--- src/rtl/binary_to_stochastic_if.sv ---
// rtl/binary_to_stochastic_if.sv - control and stream bundle for the binary-to-stochastic encoder
interface binary_to_stochastic_if #(
   parameter int WIDTH = 4
);
   logic                  start;
   logic [WIDTH-1:0]      bnum;
   logic                  sc_ready;
   logic                  sc_bit;
   logic                  sc_valid;
   logic [2**WIDTH-1:0]   sc_word;
   logic                  busy;
   logic                  done;

   // Requester side: issues conversions and consumes the stream.
   modport master (
      output start,
      output bnum,
      output sc_ready,
      input  sc_bit,
      input  sc_valid,
      input  sc_word,
      input  busy,
      input  done
   );

   // Encoder side.
   modport slave (
      input  start,
      input  bnum,
      input  sc_ready,
      output sc_bit,
      output sc_valid,
      output sc_word,
      output busy,
      output done
   );
endinterface

--- src/rtl/binary_to_stochastic.sv ---
// rtl/binary_to_stochastic.sv - encodes an unsigned operand into a 2^WIDTH-bit stochastic stream
module binary_to_stochastic #(
   parameter int WIDTH = 4,
   parameter int SEED  = 1
) (
   input  logic                  clk,
   input  logic                  rst_n,
   binary_to_stochastic_if.slave bus
);
   localparam int              LEN     = 2**WIDTH;
   localparam logic [WIDTH-1:0] IDX_MAX = '1;

   // An all-zero seed would lock the LFSR, so it is promoted to 1.
   localparam logic [WIDTH-1:0] SEED_W   = WIDTH'(SEED);
   localparam logic [WIDTH-1:0] SEED_EFF = (SEED_W == '0) ? WIDTH'(1) : SEED_W;

   // Tap masks of the maximal-length polynomials, one per supported width.
   localparam logic [7:0] TAPS =
      (WIDTH == 3) ? 8'b0000_0110 :
      (WIDTH == 4) ? 8'b0000_1100 :
      (WIDTH == 5) ? 8'b0001_0100 :
      (WIDTH == 6) ? 8'b0011_0000 :
      (WIDTH == 7) ? 8'b0110_0000 :
                     8'b1011_1000;
   localparam logic [WIDTH-1:0] TAP_MASK = TAPS[WIDTH-1:0];

   typedef enum logic [1:0] {
      ST_IDLE,
      ST_RUN,
      ST_DONE
   } state_t;

   state_t             state;
   logic [WIDTH-1:0]   op_q;
   logic [WIDTH-1:0]   idx;
   logic [WIDTH-1:0]   lfsr;
   logic [LEN-1:0]     word_q;
   logic               valid_q;
   logic               busy_q;
   logic               done_q;

   logic               feedback;
   logic [WIDTH-1:0]   lfsr_next;
   logic [WIDTH-1:0]   rnd;
   logic               sc_bit;
   logic               xfer;

   // Fibonacci step: shift left, XOR of the tapped bits enters at bit 0.
   always_comb begin
      feedback  = ^(lfsr & TAP_MASK);
      lfsr_next = {lfsr[WIDTH-2:0], feedback};
   end

   // Index 0 uses the zero value the LFSR can never produce, so the
   // comparand sequence covers every value 0..2^WIDTH-1 exactly once.
   always_comb begin
      rnd    = (idx == '0) ? '0 : lfsr;
      sc_bit = valid_q & (rnd < op_q);
      xfer   = valid_q & bus.sc_ready;
   end

   // Control FSM with registered status outputs and stream capture.
   always_ff @(posedge clk or negedge rst_n) begin
      if (!rst_n) begin
         state   <= ST_IDLE;
         op_q    <= '0;
         idx     <= '0;
         lfsr    <= SEED_EFF;
         word_q  <= '0;
         valid_q <= 1'b0;
         busy_q  <= 1'b0;
         done_q  <= 1'b0;
      end else begin
         case (state)
            ST_IDLE: begin
               done_q <= 1'b0;
               if (bus.start) begin
                  op_q    <= bus.bnum;
                  idx     <= '0;
                  word_q  <= '0;
                  lfsr    <= SEED_EFF;
                  valid_q <= 1'b1;
                  busy_q  <= 1'b1;
                  state   <= ST_RUN;
               end
            end
            ST_RUN: begin
               if (xfer) begin
                  word_q[idx] <= sc_bit;
                  // The seed is consumed at index 1, so hold it across index 0.
                  if (idx != '0) begin
                     lfsr <= lfsr_next;
                  end
                  if (idx == IDX_MAX) begin
                     valid_q <= 1'b0;
                     done_q  <= 1'b1;
                     state   <= ST_DONE;
                  end else begin
                     idx <= idx + 1'b1;
                  end
               end
            end
            ST_DONE: begin
               done_q <= 1'b0;
               busy_q <= 1'b0;
               state  <= ST_IDLE;
            end
            default: begin
               valid_q <= 1'b0;
               busy_q  <= 1'b0;
               done_q  <= 1'b0;
               state   <= ST_IDLE;
            end
         endcase
      end
   end

   assign bus.sc_bit   = sc_bit;
   assign bus.sc_valid = valid_q;
   assign bus.sc_word  = word_q;
   assign bus.busy     = busy_q;
   assign bus.done     = done_q;

   // done is a single-cycle pulse.
   a_done_pulse: assert property (@(posedge clk) disable iff (!rst_n)
      done_q |=> !done_q);

   // A valid stream bit only exists while the encoder is busy.
   a_valid_busy: assert property (@(posedge clk) disable iff (!rst_n)
      valid_q |-> busy_q);

   // A stalled bit stays presented unchanged.
   a_stall_hold: assert property (@(posedge clk) disable iff (!rst_n)
      (valid_q && !bus.sc_ready) |=> (valid_q && $stable(sc_bit)));
endmodule

--- src/flat_wrapper.sv ---
// flat-port wrapper written by rule: the top's interface ports become plain ports
module binary_to_stochastic_flat 
#(
   parameter int WIDTH = 4,
   parameter int SEED  = 1
)
  (clk, rst_n, bus_start, bus_bnum, bus_sc_ready, bus_sc_bit, bus_sc_valid, bus_sc_word, bus_busy, bus_done);
  binary_to_stochastic_if #(.WIDTH(WIDTH)) bus_i ();
  input  logic clk;
  input  logic rst_n;
  input wire logic [$bits(bus_i.start)-1:0] bus_start;
  input wire logic [$bits(bus_i.bnum)-1:0] bus_bnum;
  input wire logic [$bits(bus_i.sc_ready)-1:0] bus_sc_ready;
  output wire logic [$bits(bus_i.sc_bit)-1:0] bus_sc_bit;
  output wire logic [$bits(bus_i.sc_valid)-1:0] bus_sc_valid;
  output wire logic [$bits(bus_i.sc_word)-1:0] bus_sc_word;
  output wire logic [$bits(bus_i.busy)-1:0] bus_busy;
  output wire logic [$bits(bus_i.done)-1:0] bus_done;
  assign bus_i.start = bus_start;
  assign bus_i.bnum = bus_bnum;
  assign bus_i.sc_ready = bus_sc_ready;
  assign bus_sc_bit = bus_i.sc_bit;
  assign bus_sc_valid = bus_i.sc_valid;
  assign bus_sc_word = bus_i.sc_word;
  assign bus_busy = bus_i.busy;
  assign bus_done = bus_i.done;
  binary_to_stochastic #(.WIDTH(WIDTH), .SEED(SEED)) u_core (.clk(clk), .rst_n(rst_n), .bus(bus_i));
endmodule
--- config.mk ---
export PLATFORM = asap7
export DESIGN_NAME = binary_to_stochastic_flat
export DESIGN_NICKNAME = d
export VERILOG_FILES = /design/src/rtl/binary_to_stochastic_if.sv /design/src/rtl/binary_to_stochastic.sv /design/src/flat_wrapper.sv
export SDC_FILE = /design/constraint.sdc
export NUM_CORES = 1
export LEC_CHECK = 0
export BUFFER_PORTS_ARGS = -buffer_cell BUFx2_ASAP7_75t_R
export CAP_MARGIN = 20
export CORE_AREA = 1 1 7.8 8
export CORNER = TC
export DETAILED_ROUTE_END_ITERATION = 6
export DIE_AREA = 0 0 8.8 9
export HOLD_SLACK_MARGIN = 15.0
export PLACE_DENSITY = 0.93
export SLEW_MARGIN = 20
export SYNTH_ARGS = -nofsm -noshare
export SYNTH_HDL_FRONTEND = slang
export SYNTH_SLANG_ARGS = --single-unit
--- constraint.sdc ---
# times in ps, capacitances in fF
create_clock -name clk -period 560 [get_ports clk]
set_input_delay 56 -clock clk [delete_from_list [all_inputs] [get_ports clk]]
set_output_delay 56 -clock clk [all_outputs]
set_load 2 [all_outputs]
* After elaboration in Yosys (flattened, before gate mapping)
Cells that the tools add are included.
** Storage, ports and cells
- Memory bits (read-only) :: 0
- Input port bits :: 8
- Memories kept :: 0
- Output and inout port bits :: 20
- Logic and storage cells :: 65
- Register bits :: 33
- Bits in latches :: 0
- Bits in writable memories :: 0
** Cells by class
- Bitwise gates (word level) :: 4
- Add/subtract/negate cells :: 1
- Mux-type cells :: 27
- Reduce and logical (&&, ||, !) cells :: 14
- Multiply operators :: 0
- Div/mod/pow operators :: 0
- Magnitude comparators :: 3
- Equality and inequality tests :: 8
- Shift operators :: 0
** Operator list (count)
- 16-bit two-way mux :: 2
- 16-bit one-hot mux with 2 select lines :: 1
- 4-bit two-way mux :: 7
- 16-bit bitwise mux :: 1
- 4-bit one-hot mux with 2 select lines :: 2
- 4-bit AND reduction :: 3
- 1-bit two-way mux :: 7
- 2-bit two-way mux :: 3
- 2-bit by 1-bit inequality test with 1-bit output, second input constant :: 3
- 2-bit AND reduction :: 3
- 3-bit AND reduction :: 2
- 4-bit by 5-bit < comparator with 1-bit output, second input constant :: 1
- 4-bit by 1-bit adder with 4-bit output, second input constant :: 1
- 1-bit demux with 4-bit select :: 1
- 4-bit equality test, second input constant :: 1
- 4-bit by 1-bit greater-or-equal comparator with 1-bit output, second input constant :: 1
- 4-bit zero test :: 1
- 4-bit < comparator :: 1
- 2-bit inequality test, second input constant :: 2
- 2-bit one-hot mux with 2 select lines :: 1
- 4-bit nonzero test :: 1
- 4-bit parity :: 1
- 1-bit one-hot mux with 3 select lines :: 1
- 1-bit AND :: 2
- 7 further kinds :: 8

* Logic depth before layout (Yosys ltp)
Gate-level depths: netlist of the first run.
- Depth in word-level cells :: 7
- Mapped depth :: 8
- Gate-level depth less buffers :: 6

* Worst setup path after synthesis of the first run
Ideal clock, no wire load.
- Path kind :: reg2out
- Start point :: reg u_core.idx[1]
- End point :: out bus_sc_bit
- Setup slack :: 273.6 ps
- Arrival :: 230.4 ps
- Stages on the path, launching flop included :: 7
- Cell sequence :: DFFASRHQNx1 -> AND2x4 -> NAND2x2 -> AO21x1 -> AO221x1 -> NAND2x2 -> BUFx12f
** Between the ends
- Cells in the longest elaborated chain, start to end :: 4
** RTL lines
- start: declaration :: RTL line binary_to_stochastic.sv:35 : logic [WIDTH-1:0] idx;
- start signal: assignment :: RTL line binary_to_stochastic.sv:99 : idx <= idx + 1'b1;
- 4-bit zero test :: RTL line binary_to_stochastic.sv:57 : rnd = (idx == '0) ? '0 : lfsr;
- 4-bit two-way mux :: RTL line binary_to_stochastic.sv:57
- 4-bit < comparator :: RTL line binary_to_stochastic.sv:58 : sc_bit = valid_q & (rnd < op_q);
- 1-bit AND :: RTL line binary_to_stochastic.sv:58
- end: declaration :: RTL line flat_wrapper.sv:14 : output wire logic [$bits(bus_i.sc_bit)-1:0] bus_sc_bit;
Every way passes these cells.

* Worst setup path after layout of the first run
Ends and elaborated chain as after synthesis.

==> flow_summary.toml, run 1 <==
[status]
outcome = "complete, no violations"

[sta]
fmaxAchievable_mhz = 2638
max_slew.worst_pin.slew_ps = 163.1
rsz0062_at_grt = "false"
fin_crit_sh = 0.6770
period_minus_slack_ps = 379.1
slew_violations = 0
skew_ps = 4.682
setup_viol = 0
relSlewSlack = 0.4902
hold_violations = 0
setup_tns_ps = 0

[worst_setup_path]
slowest_delay_ps = 87
crit_arrival_ps = 323
path_cells = "AND2x4 -> NAND2x2 -> AO21x1 -> AO221x1 -> NAND2x2 -> BUFx2"
critical_path.max_fanout = 17
worstPathBufferInverterCount = 1
crit_path_start_kind = "register"
criticalPathCategory = "reg2out"
slowest_stage = "DFFASRHQNx1"
crit_family = "simple AND/OR/NAND/NOR gates"
cp-end-kind = "output pin"
worstPathRequired_ps = 504
cp_common_cell = "NAND2x2"

[layout]
num_antenna_cells = 0
fillerInstances = 238
final_area_sq_um = 31.22
ff_latch_area_sq_um = 12.51
syn_to_final_growth_pct = 16.86
final_nets = 252
mostFrequentLayoutCells = "33 x BUFx2, 33 x DFFASRHQNx1, 33 x TIEHIx1"
multi_input_area_sq_um = 11.87
drive_above_1_share = 0.2705

[placement]
io_buffer_count = 27
hpwl_um = 339.1
dpl_cell_area_sq_um = 30.60
gp_congestion = 0.4994

[floorplanning]
core.rowCount = 25
die_h_um = 9
ioPinCount = 28
die_x_um = 8.800
core_sq_um = 45.56
initial_core_util = 0.5863
die_area_sq_um = 79.20

[yosys]
synth-warning-count = 1
synth-xor-area-share = 0.006004
yosysSeqAreaShare = 0.4683
synth-adder-area-share = 0
syn_avg_cell_area_sq_um = 0.1436
synth_simple_gate_area_frac = 0.1747
synth_comb_area_leader = "compound AO/OA/AOI/OAI gates"
yosys_register_bits = 33
synthArstFlopShare = 1.000
synth-compound-area-share = 0.2636
synth_cell_types = 31
synth_ff_type = "DFFASRHQNx1"
synth_area_sq_um = 26.71
syn_inst = 186

[pwr]
switching_share = 0.4442
p_switching_mw = 0.1713
p_comb_frac = 0.552
sequentialPowerShare = 0.349
p_int_mw = 0.2143
p_per_area_nw_per_um2 = 12350
ir_drop_mv = 2.420
p_leak_nw = 20.56
clkPwrFrac = 0.099

[global_routing]
grt_pass1_vias = 1671
grt_max_degree = 34
grt_pass1_wl_um = 746
track_usage = 0.07489
grt_overflow_total = 0

[min_path]
min-delay-path-class = "in2reg"

[detailed_routing]
ant_nets = 0
drt_iter0_drc = 43
first_pass_iters = 4
post-route-drc-count = 0
routed_wl_um = 451
viasPerCell = 6.197
drt-m2-wl_um = 165
routedWlPerCell_um = 1.534
wl_m4_um = 45
route.m3.wl_um = 223
vias = 1822

[clock_tree]
tritoncts = "built"
clkTransAtPathRegs_ps = 29
cts-buffers-inserted = 5
clk-insertion-delay-late_ps = 51
cts.sinks = 33
postCtsSetupBuffers = 0
cts_max_level = 2
holdBufCountCts = 0
cts_resized = 0
clockRootBuffer = "BUFx2"
cts_buffer_depth = 2

[flow_run]
maxCapViolCount = 0
==> final timing paths <==
check,slack (ps),startpoint,cells past startpoint,to
hold / removal,21,bus_bnum[1],2,u_core.op_q[1]$_DFFE_PN0P_
setup / recovery,181,u_core.idx[1]$_DFFE_PN0P_,6,bus_sc_bit
hold reg to reg,58,u_core.bus.done$_DFFE_PN0P_,1,u_core.bus.done$_DFFE_PN0P_
min in group asynchronous,25,rst_n,1,u_core.op_q[0]$_DFFE_PN0P_
setup reg to reg,212,u_core.state[0]$_DFFE_PN0P_,5,u_core.idx[0]$_DFFE_PN0P_
max in group asynchronous,463,rst_n,1,u_core.lfsr[0]$_DFFE_PN1P_
==> power groups by stage <==
stage / registers [mW] / clock network [mW] / logic, mW
floorplan: 0.127 / 0 / 0.204
global placement: 0.136 / 0 / 0.209
detailed placement: 0.137 / 0 / 0.213
CTS: 0.135 / 0.0385 / 0.213
global route: 0.137 / 0.0407 / 0.223
finish: 0.135 / 0.0381 / 0.213
==> metrics by stage <==
step	utilization	power, mW	worst slack (ps)	instances	hold slack (ps)
detailed placement	0.6717	0.3494	217.6	287	59.67
CTS	0.6851	0.3864	180.9	294	20.34
global route	0.6851	0.4005	169.4	294	17.10
finish	0.6851	0.3856	180.9	294	21.14
global placement	0.6717	0.3453	221.3	287	58.10
floorplan	-	0.3305	273.6	218	29.33
==> layer usage <==
metal / track usage / vias up / share of wire
M3: 0.1449 / 102 / 0.49
M7: 0 / - / 0
M1: - / 722 / -
M4: 0.02969 / 22 / 0.10
M5: 0.03037 / 0 / 0.035
M2: 0.1635 / 976 / 0.37
M6: 0 / 0 / 0
==> state kept, by name (all words and copies together), names as in the netlist <==
| signal | cells |
|---|---|
| u_core.idx | 4 |
| u_core.bus.sc_valid | 1 |
| u_core.lfsr | 4 |
| u_core.bus.done | 1 |
| u_core.bus.busy | 1 |
| u_core.state | 2 |
| u_core.op_q | 4 |
| u_core.bus.sc_word | 16 |
==> kinds of logic after synthesis <==
kind of cell              Yosys count
AOI/OAI and AO/OA                  65
and+or+nand+nor                    48
buffers and inverters              38
DFF                                33
xor gates and xnor gates            1
other                               1
==> worst register-to-register path: stages, from the launching register on <==
cell and delay, ps:
DFFASRHQNx1 125, AND2x2 50, AO31x2 23, AND2x2 51, OA211x2 70, AO21x1 23
==> cell usage after synthesis, drive strengths merged (3+ instances only) <==
cell       instances  area share
AND2              15       0.057
AND3              17       0.056
AO21              28       0.092
AO32              12       0.055
AOI21              6       0.026
BUF                8       0.035
DFFASRHQN         33        0.47
INV               30       0.051
NAND2              6       0.024
NOR2               6       0.020
OAI21             10       0.044
OAI22              3       0.016
==> layout make-up <==
class / instances / share of cell area
clock buffer: 7 / 0.01962
inverter: 30 / 0.04344
multi-input combinational: 114 / 0.3802
sequential: 33 / 0.4007
tap: 50 / 0.04671
tie: 33 / 0.04624
timing repair buffer: 27 / 0.06305
No activity file was read; power rests on OpenSTA's default activity.
==> run 2, diff against run 1 <==
CORE_AREA = 1 1 8.3 8.5   (was 1 1 7.8 8)
DIE_AREA = 0 0 9.3 9.5   (was 0 0 8.8 9)
PLACE_DENSITY = 0.87   (was 0.93)
clock period = 345 ps   (was 560 ps; I/O delays follow)
==> run 2 against run 1 <==
  * Register-to-register slack got worse by 160 ps
  * Core utilization decreased by 6.7 points
  * Highest routed layer unchanged
  * Wire length increased by 8.4%
  * Die area increased by 12%
  * Worst setup slack got worse by 150 ps
  * Largest power group unchanged
  * Non-clock buffer count increased by 16
==> flow_summary.toml, run 2 (synthesized netlist as in run 1, its figures left out) <==
[layout]
final_area_sq_um = 32.60
num_antenna_cells = 0
final_common_cell = "BUFx2"
mostFrequentLayoutCells = "42 x BUFx2, 33 x DFFASRHQNx1, 33 x TIEHIx1"
drive_above_1_share = 0.3154
post-route-util = 0.6180
largest_reg_flops = 16
syn_to_final_growth_pct = 22.05
fillerInstances = 279
final_nets = 268

[clock_tree]
clk-insertion-delay-late_ps = 52
cts_max_level = 2
cts.sinks = 33
cts-buffers-inserted = 5
clockRootBuffer = "BUFx2"
clkTransAtPathRegs_ps = 28
cts_buffer_depth = 2
tritoncts = "built"

[worst_setup_path]
cp-end-kind = "output pin"
crit_path_start_kind = "register"
r2r-end = "u_core.bus.sc_word[9]$_DFFE_PN0P_"
criticalPathCategory = "reg2out"
crit_arrival_ps = 279
r2r_slack_ps = 53
critical_path.max_fanout = 4
r2r_start = "u_core.lfsr[3]$_DFFE_PN0P_"
timing.reg2reg.worst_path_depth = 7
worstPathRequired_ps = 311

[global_routing]
grt_pass1_vias = 1732
grt_pass1_wl_um = 808
grt_overflow_total = 0
track_usage = 0.07281
grt_max_degree = 34

[floorplanning]
core_sq_um = 52.75
initial_core_util = 0.5064
ioPinCount = 28
core.rowCount = 27
die_h_um = 9.500
die_area_sq_um = 88.35
die_x_um = 9.300

[sta]
period_minus_slack_ps = 313.3
fmaxAchievable_mhz = 3192
max_slew.worst_pin.slew_ps = 142.7
setup_viol = 0
relSlewSlack = 0.5542
setup_tns_ps = 0
rsz0062_at_grt = "false"
hold_violations = 0
slew_violations = 0
skew_ps = 4.916
fin_crit_sh = 0.9081

[detailed_routing]
first_pass_iters = 4
drt_iter0_drc = 54
viasPerCell = 6.185
post-route-drc-count = 0
routed_wl_um = 489
routedWlPerCell_um = 1.557
vias = 1942
ant_nets = 0

[status]
outcome = "complete, no violations"

[pwr]
sequentialPowerShare = 0.303
power.total_mw = 0.6529
switching_share = 0.4407
clkPwrFrac = 0.097
p_leak_nw = 21.98
p_per_area_nw_per_um2 = 20030
p_comb_frac = 0.600
p_switching_mw = 0.2877
p_int_mw = 0.3652
ir_drop_mv = 4.869

[placement]
io_buffer_count = 27
dpl_cell_area_sq_um = 30.81
gp_congestion = 0.4917
hpwl_um = 342.5

[min_path]
hold_path_end = "u_core.op_q[2]$_DFFE_PN0P_"
worst_hold_startpoint = "bus_bnum[2]"
min-delay-path-class = "in2reg"
hold_path_depth = 3

[flow_run]
maxCapViolCount = 0
## run 2: changes by cell type in the layout (fill, tap and decap cells not counted), sizes merged
cell	before	now
BUF	34	50
## run 2: layout make-up
class | count | area, sq um | area share
clock buffer | 7 | 0.6124 | 0.01878
inverter | 30 | 1.356 | 0.04159
multi-input combinational | 114 | 11.87 | 0.3640
sequential | 33 | 12.51 | 0.3837
tap | 54 | 1.575 | 0.04830
tie | 33 | 1.443 | 0.04428
timing repair buffer | 43 | 3.237 | 0.09928
## run 2: power by group through the flow
stage                     registers (mW)  clock network (mW)  logic [mW]
final                              0.198              0.0630       0.392
after global routing               0.201              0.0668       0.411
after CTS                          0.198              0.0635       0.392
after detailed placement           0.213                   0       0.357
after global placement             0.212                   0       0.353
after floorplan                    0.206                   0       0.330
## run 2: repair_timing
item	in CTS	in global routing
hold buffers	6	3
setup buffers	6	0
gates resized for setup	0	0
endpoints found under the hold margin	36	3
endpoints found under the setup margin	1	0
## run 2: worst max path at each step
stage	from	end	cells past startpoint
after global routing	u_core.lfsr[3]$_DFFE_PN0P_	bus_sc_bit	6
after detailed placement	u_core.idx[1]$_DFFE_PN0P_	bus_sc_bit	6
final	u_core.lfsr[3]$_DFFE_PN0P_	bus_sc_bit	6
after global placement	u_core.idx[1]$_DFFE_PN0P_	bus_sc_bit	6
after floorplan	u_core.idx[1]$_DFFE_PN0P_	u_core.bus.sc_word[11]$_DFFE_PN0P_	7
after CTS	u_core.lfsr[3]$_DFFE_PN0P_	bus_sc_bit	6
## run 2: per-layer routing
metal | wire, um | track usage
M6 | 0 | 0
M3 | 269 | 0.1609
M5 | 17 | 0.02501
M4 | 33 | 0.02664
M7 | 0 | 0
M2 | 168 | 0.1403
## run 2: through the flow
| step | hold WS [ps] | std cells | worst slack (ps) |
|---|---|---|---|
| final | 17.51 | 314 | 31.72 |
| after global routing | 15.01 | 314 | 21.97 |
| after CTS | 15.14 | 311 | 30.79 |
| after detailed placement | 57.03 | 292 | 48.44 |
| after global placement | 56.86 | 292 | 54.01 |
| after floorplan | 7.832 | 218 | 67.09 |
## run 2: worst max-delay path, stage by stage (launching register included)
cell         delay (ps)
DFFASRHQNx1          73
INVx1                22
OA211x2              35
AO21x1               23
AO221x1              37
NAND2x2              15
BUFx2                23
==> run 3, diff against run 2 <==
ABC_AREA = 1   (was unset)
CORE_AREA = 1 1 8.6 8.8   (was 1 1 8.3 8.5)
DIE_AREA = 0 0 9.6 9.8   (was 0 0 9.3 9.5)
==> run 3 against run 2 <==
  * Combinational power increased by 13%
  * Register-to-register slack improved by 5 ps
  * Hold slack got worse by 3.5 ps
  * Sequential power increased by 12%
  * Worst setup slack got worse by 11 ps
  * Area after synthesis increased by 9.8%
  * Flip-flop and latch count unchanged
  * Core utilization increased by 0.90 points
==> flow_summary.toml, run 3 <==
[yosys]
synth_cell_types = 25
yosysTopAreaCellShare = 0.4264
synth_area_sq_um = 29.34
ys_top_cells_by_count = "41 x INVx1, 35 x AO21x1, 33 x DFFASRHQNx1"
yosysSeqAreaShare = 0.4264
yosys_register_bits = 33
syn_avg_cell_area_sq_um = 0.1298
yosysTopAreaCell = "DFFASRHQNx1"
syn_inst = 226
synth-warning-count = 1
synthArstFlopShare = 1.000
synth_ff_type = "DFFASRHQNx1"
ys_top_cells_by_area = "DFFASRHQNx1 43%, AO21x1 10%, OAI21x1 9.1%"
synth.most_common_cell = "INVx1"

[sta]
slew_violations = 0
hold_violations = 0
setup_viol = 0
hold_slack_ps = 14.06
relSlewSlack = 0.5225
fmaxAchievable_mhz = 3085
setup_tns_ps = 0
skew_ps = 4.736
fin_crit_sh = 0.9394
max_slew.worst_pin.slew_ps = 152.8
period_minus_slack_ps = 324.1
rsz0062_at_grt = "false"

[clock_tree]
tritoncts = "built"
cts-buffers-inserted = 5
clockRootBuffer = "BUFx2"
cts_buffer_depth = 2
clkTransAtPathRegs_ps = 30
clk-insertion-delay-late_ps = 51
cts_resized = 0
cts.sinks = 33
cts_max_level = 2

[worst_setup_path]
cp-end-kind = "output pin"
criticalPathCategory = "reg2out"
r2r_start = "u_core.state[1]$_DFFE_PN0P_"
r2r_slack_ps = 58
crit_arrival_ps = 290
timing.reg2reg.worst_path_depth = 6
worstPathRequired_ps = 311
crit_path_start_kind = "register"
r2r-end = "u_core.bus.sc_word[12]$_DFFE_PN0P_"
critical_path.max_fanout = 6

[placement]
io_buffer_count = 27
gp_congestion = 0.5258
hpwl_um = 403.7

[floorplanning]
initial_core_util = 0.5133
core_sq_um = 57.15
ioPinCount = 28
die_h_um = 9.800
die_x_um = 9.600
core.rowCount = 28
die_area_sq_um = 94.08

[pwr]
p_leak_nw = 23.20
ir_drop_mv = 4.381
p_per_area_nw_per_um2 = 20220

[detailed_routing]
drt_iter0_drc = 25
viasPerCell = 5.835
post-route-drc-count = 0
ant_nets = 0
vias = 2118
routedWlPerCell_um = 1.477
routed_wl_um = 536
wl_m4_um = 61
route.m3.wl_um = 279
drt-m2-wl_um = 179
first_pass_iters = 4

[flow_run]
maxCapViolCount = 0

[layout]
multi_input_area_sq_um = 14.00
num_antenna_cells = 0
fillerInstances = 306
syn_to_final_growth_pct = 22.17
final_nets = 314
mostFrequentLayoutCells = "44 x BUFx2, 41 x INVx1, 35 x AO21x1"
largest_reg_flops = 16
final_common_cell = "BUFx2"
ff_latch_area_sq_um = 12.51
drive_above_1_share = 0.2378

[global_routing]
grt_max_degree = 34
grt_overflow_total = 0
grt_pass1_vias = 2058
track_usage = 0.07471
grt_pass1_wl_um = 900

[min_path]
min-delay-path-class = "in2async"

[status]
outcome = "complete, no violations"
[run 3: cell count changes after synthesis, sizes merged, moves of 2 or more]
cell / before / now
AND2: 15 / 5
AND3: 17 / 4
AO21: 28 / 36
AO32: 12 / 0
AOI21: 6 / 2
INV: 30 / 43
NAND2: 6 / 28
NOR2: 6 / 22
OA211: 2 / 0
OAI21: 10 / 23
OR2: 0 / 2
OR3: 0 / 9
[run 3: through the flow]
step           cells  worst slack, ps  area, sq um  power [mW]  utilization
4_1_cts          356           0.4174        35.27      0.7143       0.6171
5_1_grt          363            10.08        35.84      0.7513       0.6270
6_report         363            20.89        35.84      0.7248       0.6270
3_5_place_dp     339            44.39        33.99      0.6503       0.5946
2_1_floorplan    258            50.29        30.73      0.5817            -
3_3_place_gp     339            48.50        33.99      0.6434       0.5946
[run 3: logic make-up (layout without fill, tap and decap cells)]
logic type / count (synthesis) / after routing / synth area share
AO/OA/AOI/OAI: 68 / 68 / 0.2391
XOR/XNOR: 2 / 2 / 0.01193
buffers and inverters: 51 / 100 / 0.09493
flip-flops: 33 / 33 / 0.4264
other: 1 / 33 / 0.001491
AND/OR/NAND/NOR: 71 / 71 / 0.2261
[run 3: timing repair]
action	in CTS	in global routing
hold endpoints to repair	37	3
pin swaps	0	0
hold buffers	6	3
setup buffers	3	4
endpoints found under the setup margin	1	1
cloned	0	0
[run 3: area by class of cell]
| class | instances | share of cell area |
|---|---|---|
| Tie cell | 33 | 0.04028 |
| Sequential cell | 33 | 0.3491 |
| Inverter | 43 | 0.05330 |
| Tap cell | 56 | 0.04557 |
| Clock buffer | 8 | 0.01627 |
| Timing Repair Buffer | 49 | 0.1050 |
| Multi-Input combinational cell | 141 | 0.3906 |
[run 3: where the power goes]
part / switching (mW) / internal (mW) / total (mW) / leakage, nW
registers: 0.0350 / 0.187 / 0.222 / 5.71
clock network: 0.0356 / 0.0232 / 0.0587 / 0.546
logic: 0.262 / 0.182 / 0.444 / 16.9
total: 0.333 / 0.392 / 0.725 / 23.2
[run 3: worst max path at each step]
| stage | from | end | slack (ps) | depth (start not counted) |
|---|---|---|---|---|
| after floorplan | u_core.idx[0]$_DFFE_PN0P_ | bus_sc_bit | 50 | 7 |
| after global placement | u_core.idx[3]$_DFFE_PN0P_ | u_core.bus.sc_word[1]$_DFFE_PN0P_ | 48 | 7 |
| after detailed placement | u_core.idx[3]$_DFFE_PN0P_ | u_core.bus.sc_word[1]$_DFFE_PN0P_ | 44 | 7 |
| after CTS | u_core.idx[2]$_DFFE_PN0P_ | bus_sc_bit | 0.4 | 7 |
| after global routing | u_core.idx[0]$_DFFE_PN0P_ | bus_sc_bit | 10 | 7 |
| final | u_core.idx[0]$_DFFE_PN0P_ | bus_sc_bit | 21 | 7 |
[run 3: worst max-delay path, cell delays in order (launching register included)]
cell         delay (ps)
DFFASRHQNx1          79
NAND2x2              33
OAI21x1              24
XOR2x1               30
NAND2x1              17
OAI21x1              20
INVx2                12
BUFx2                21
[run 3: routing by layer]
metal / part of all wire / GRT usage
M7: 0 / 0
M6: 0 / 0
M5: 0.030 / 0.02498
M4: 0.11 / 0.02685
M3: 0.52 / 0.1509
M2: 0.33 / 0.1623
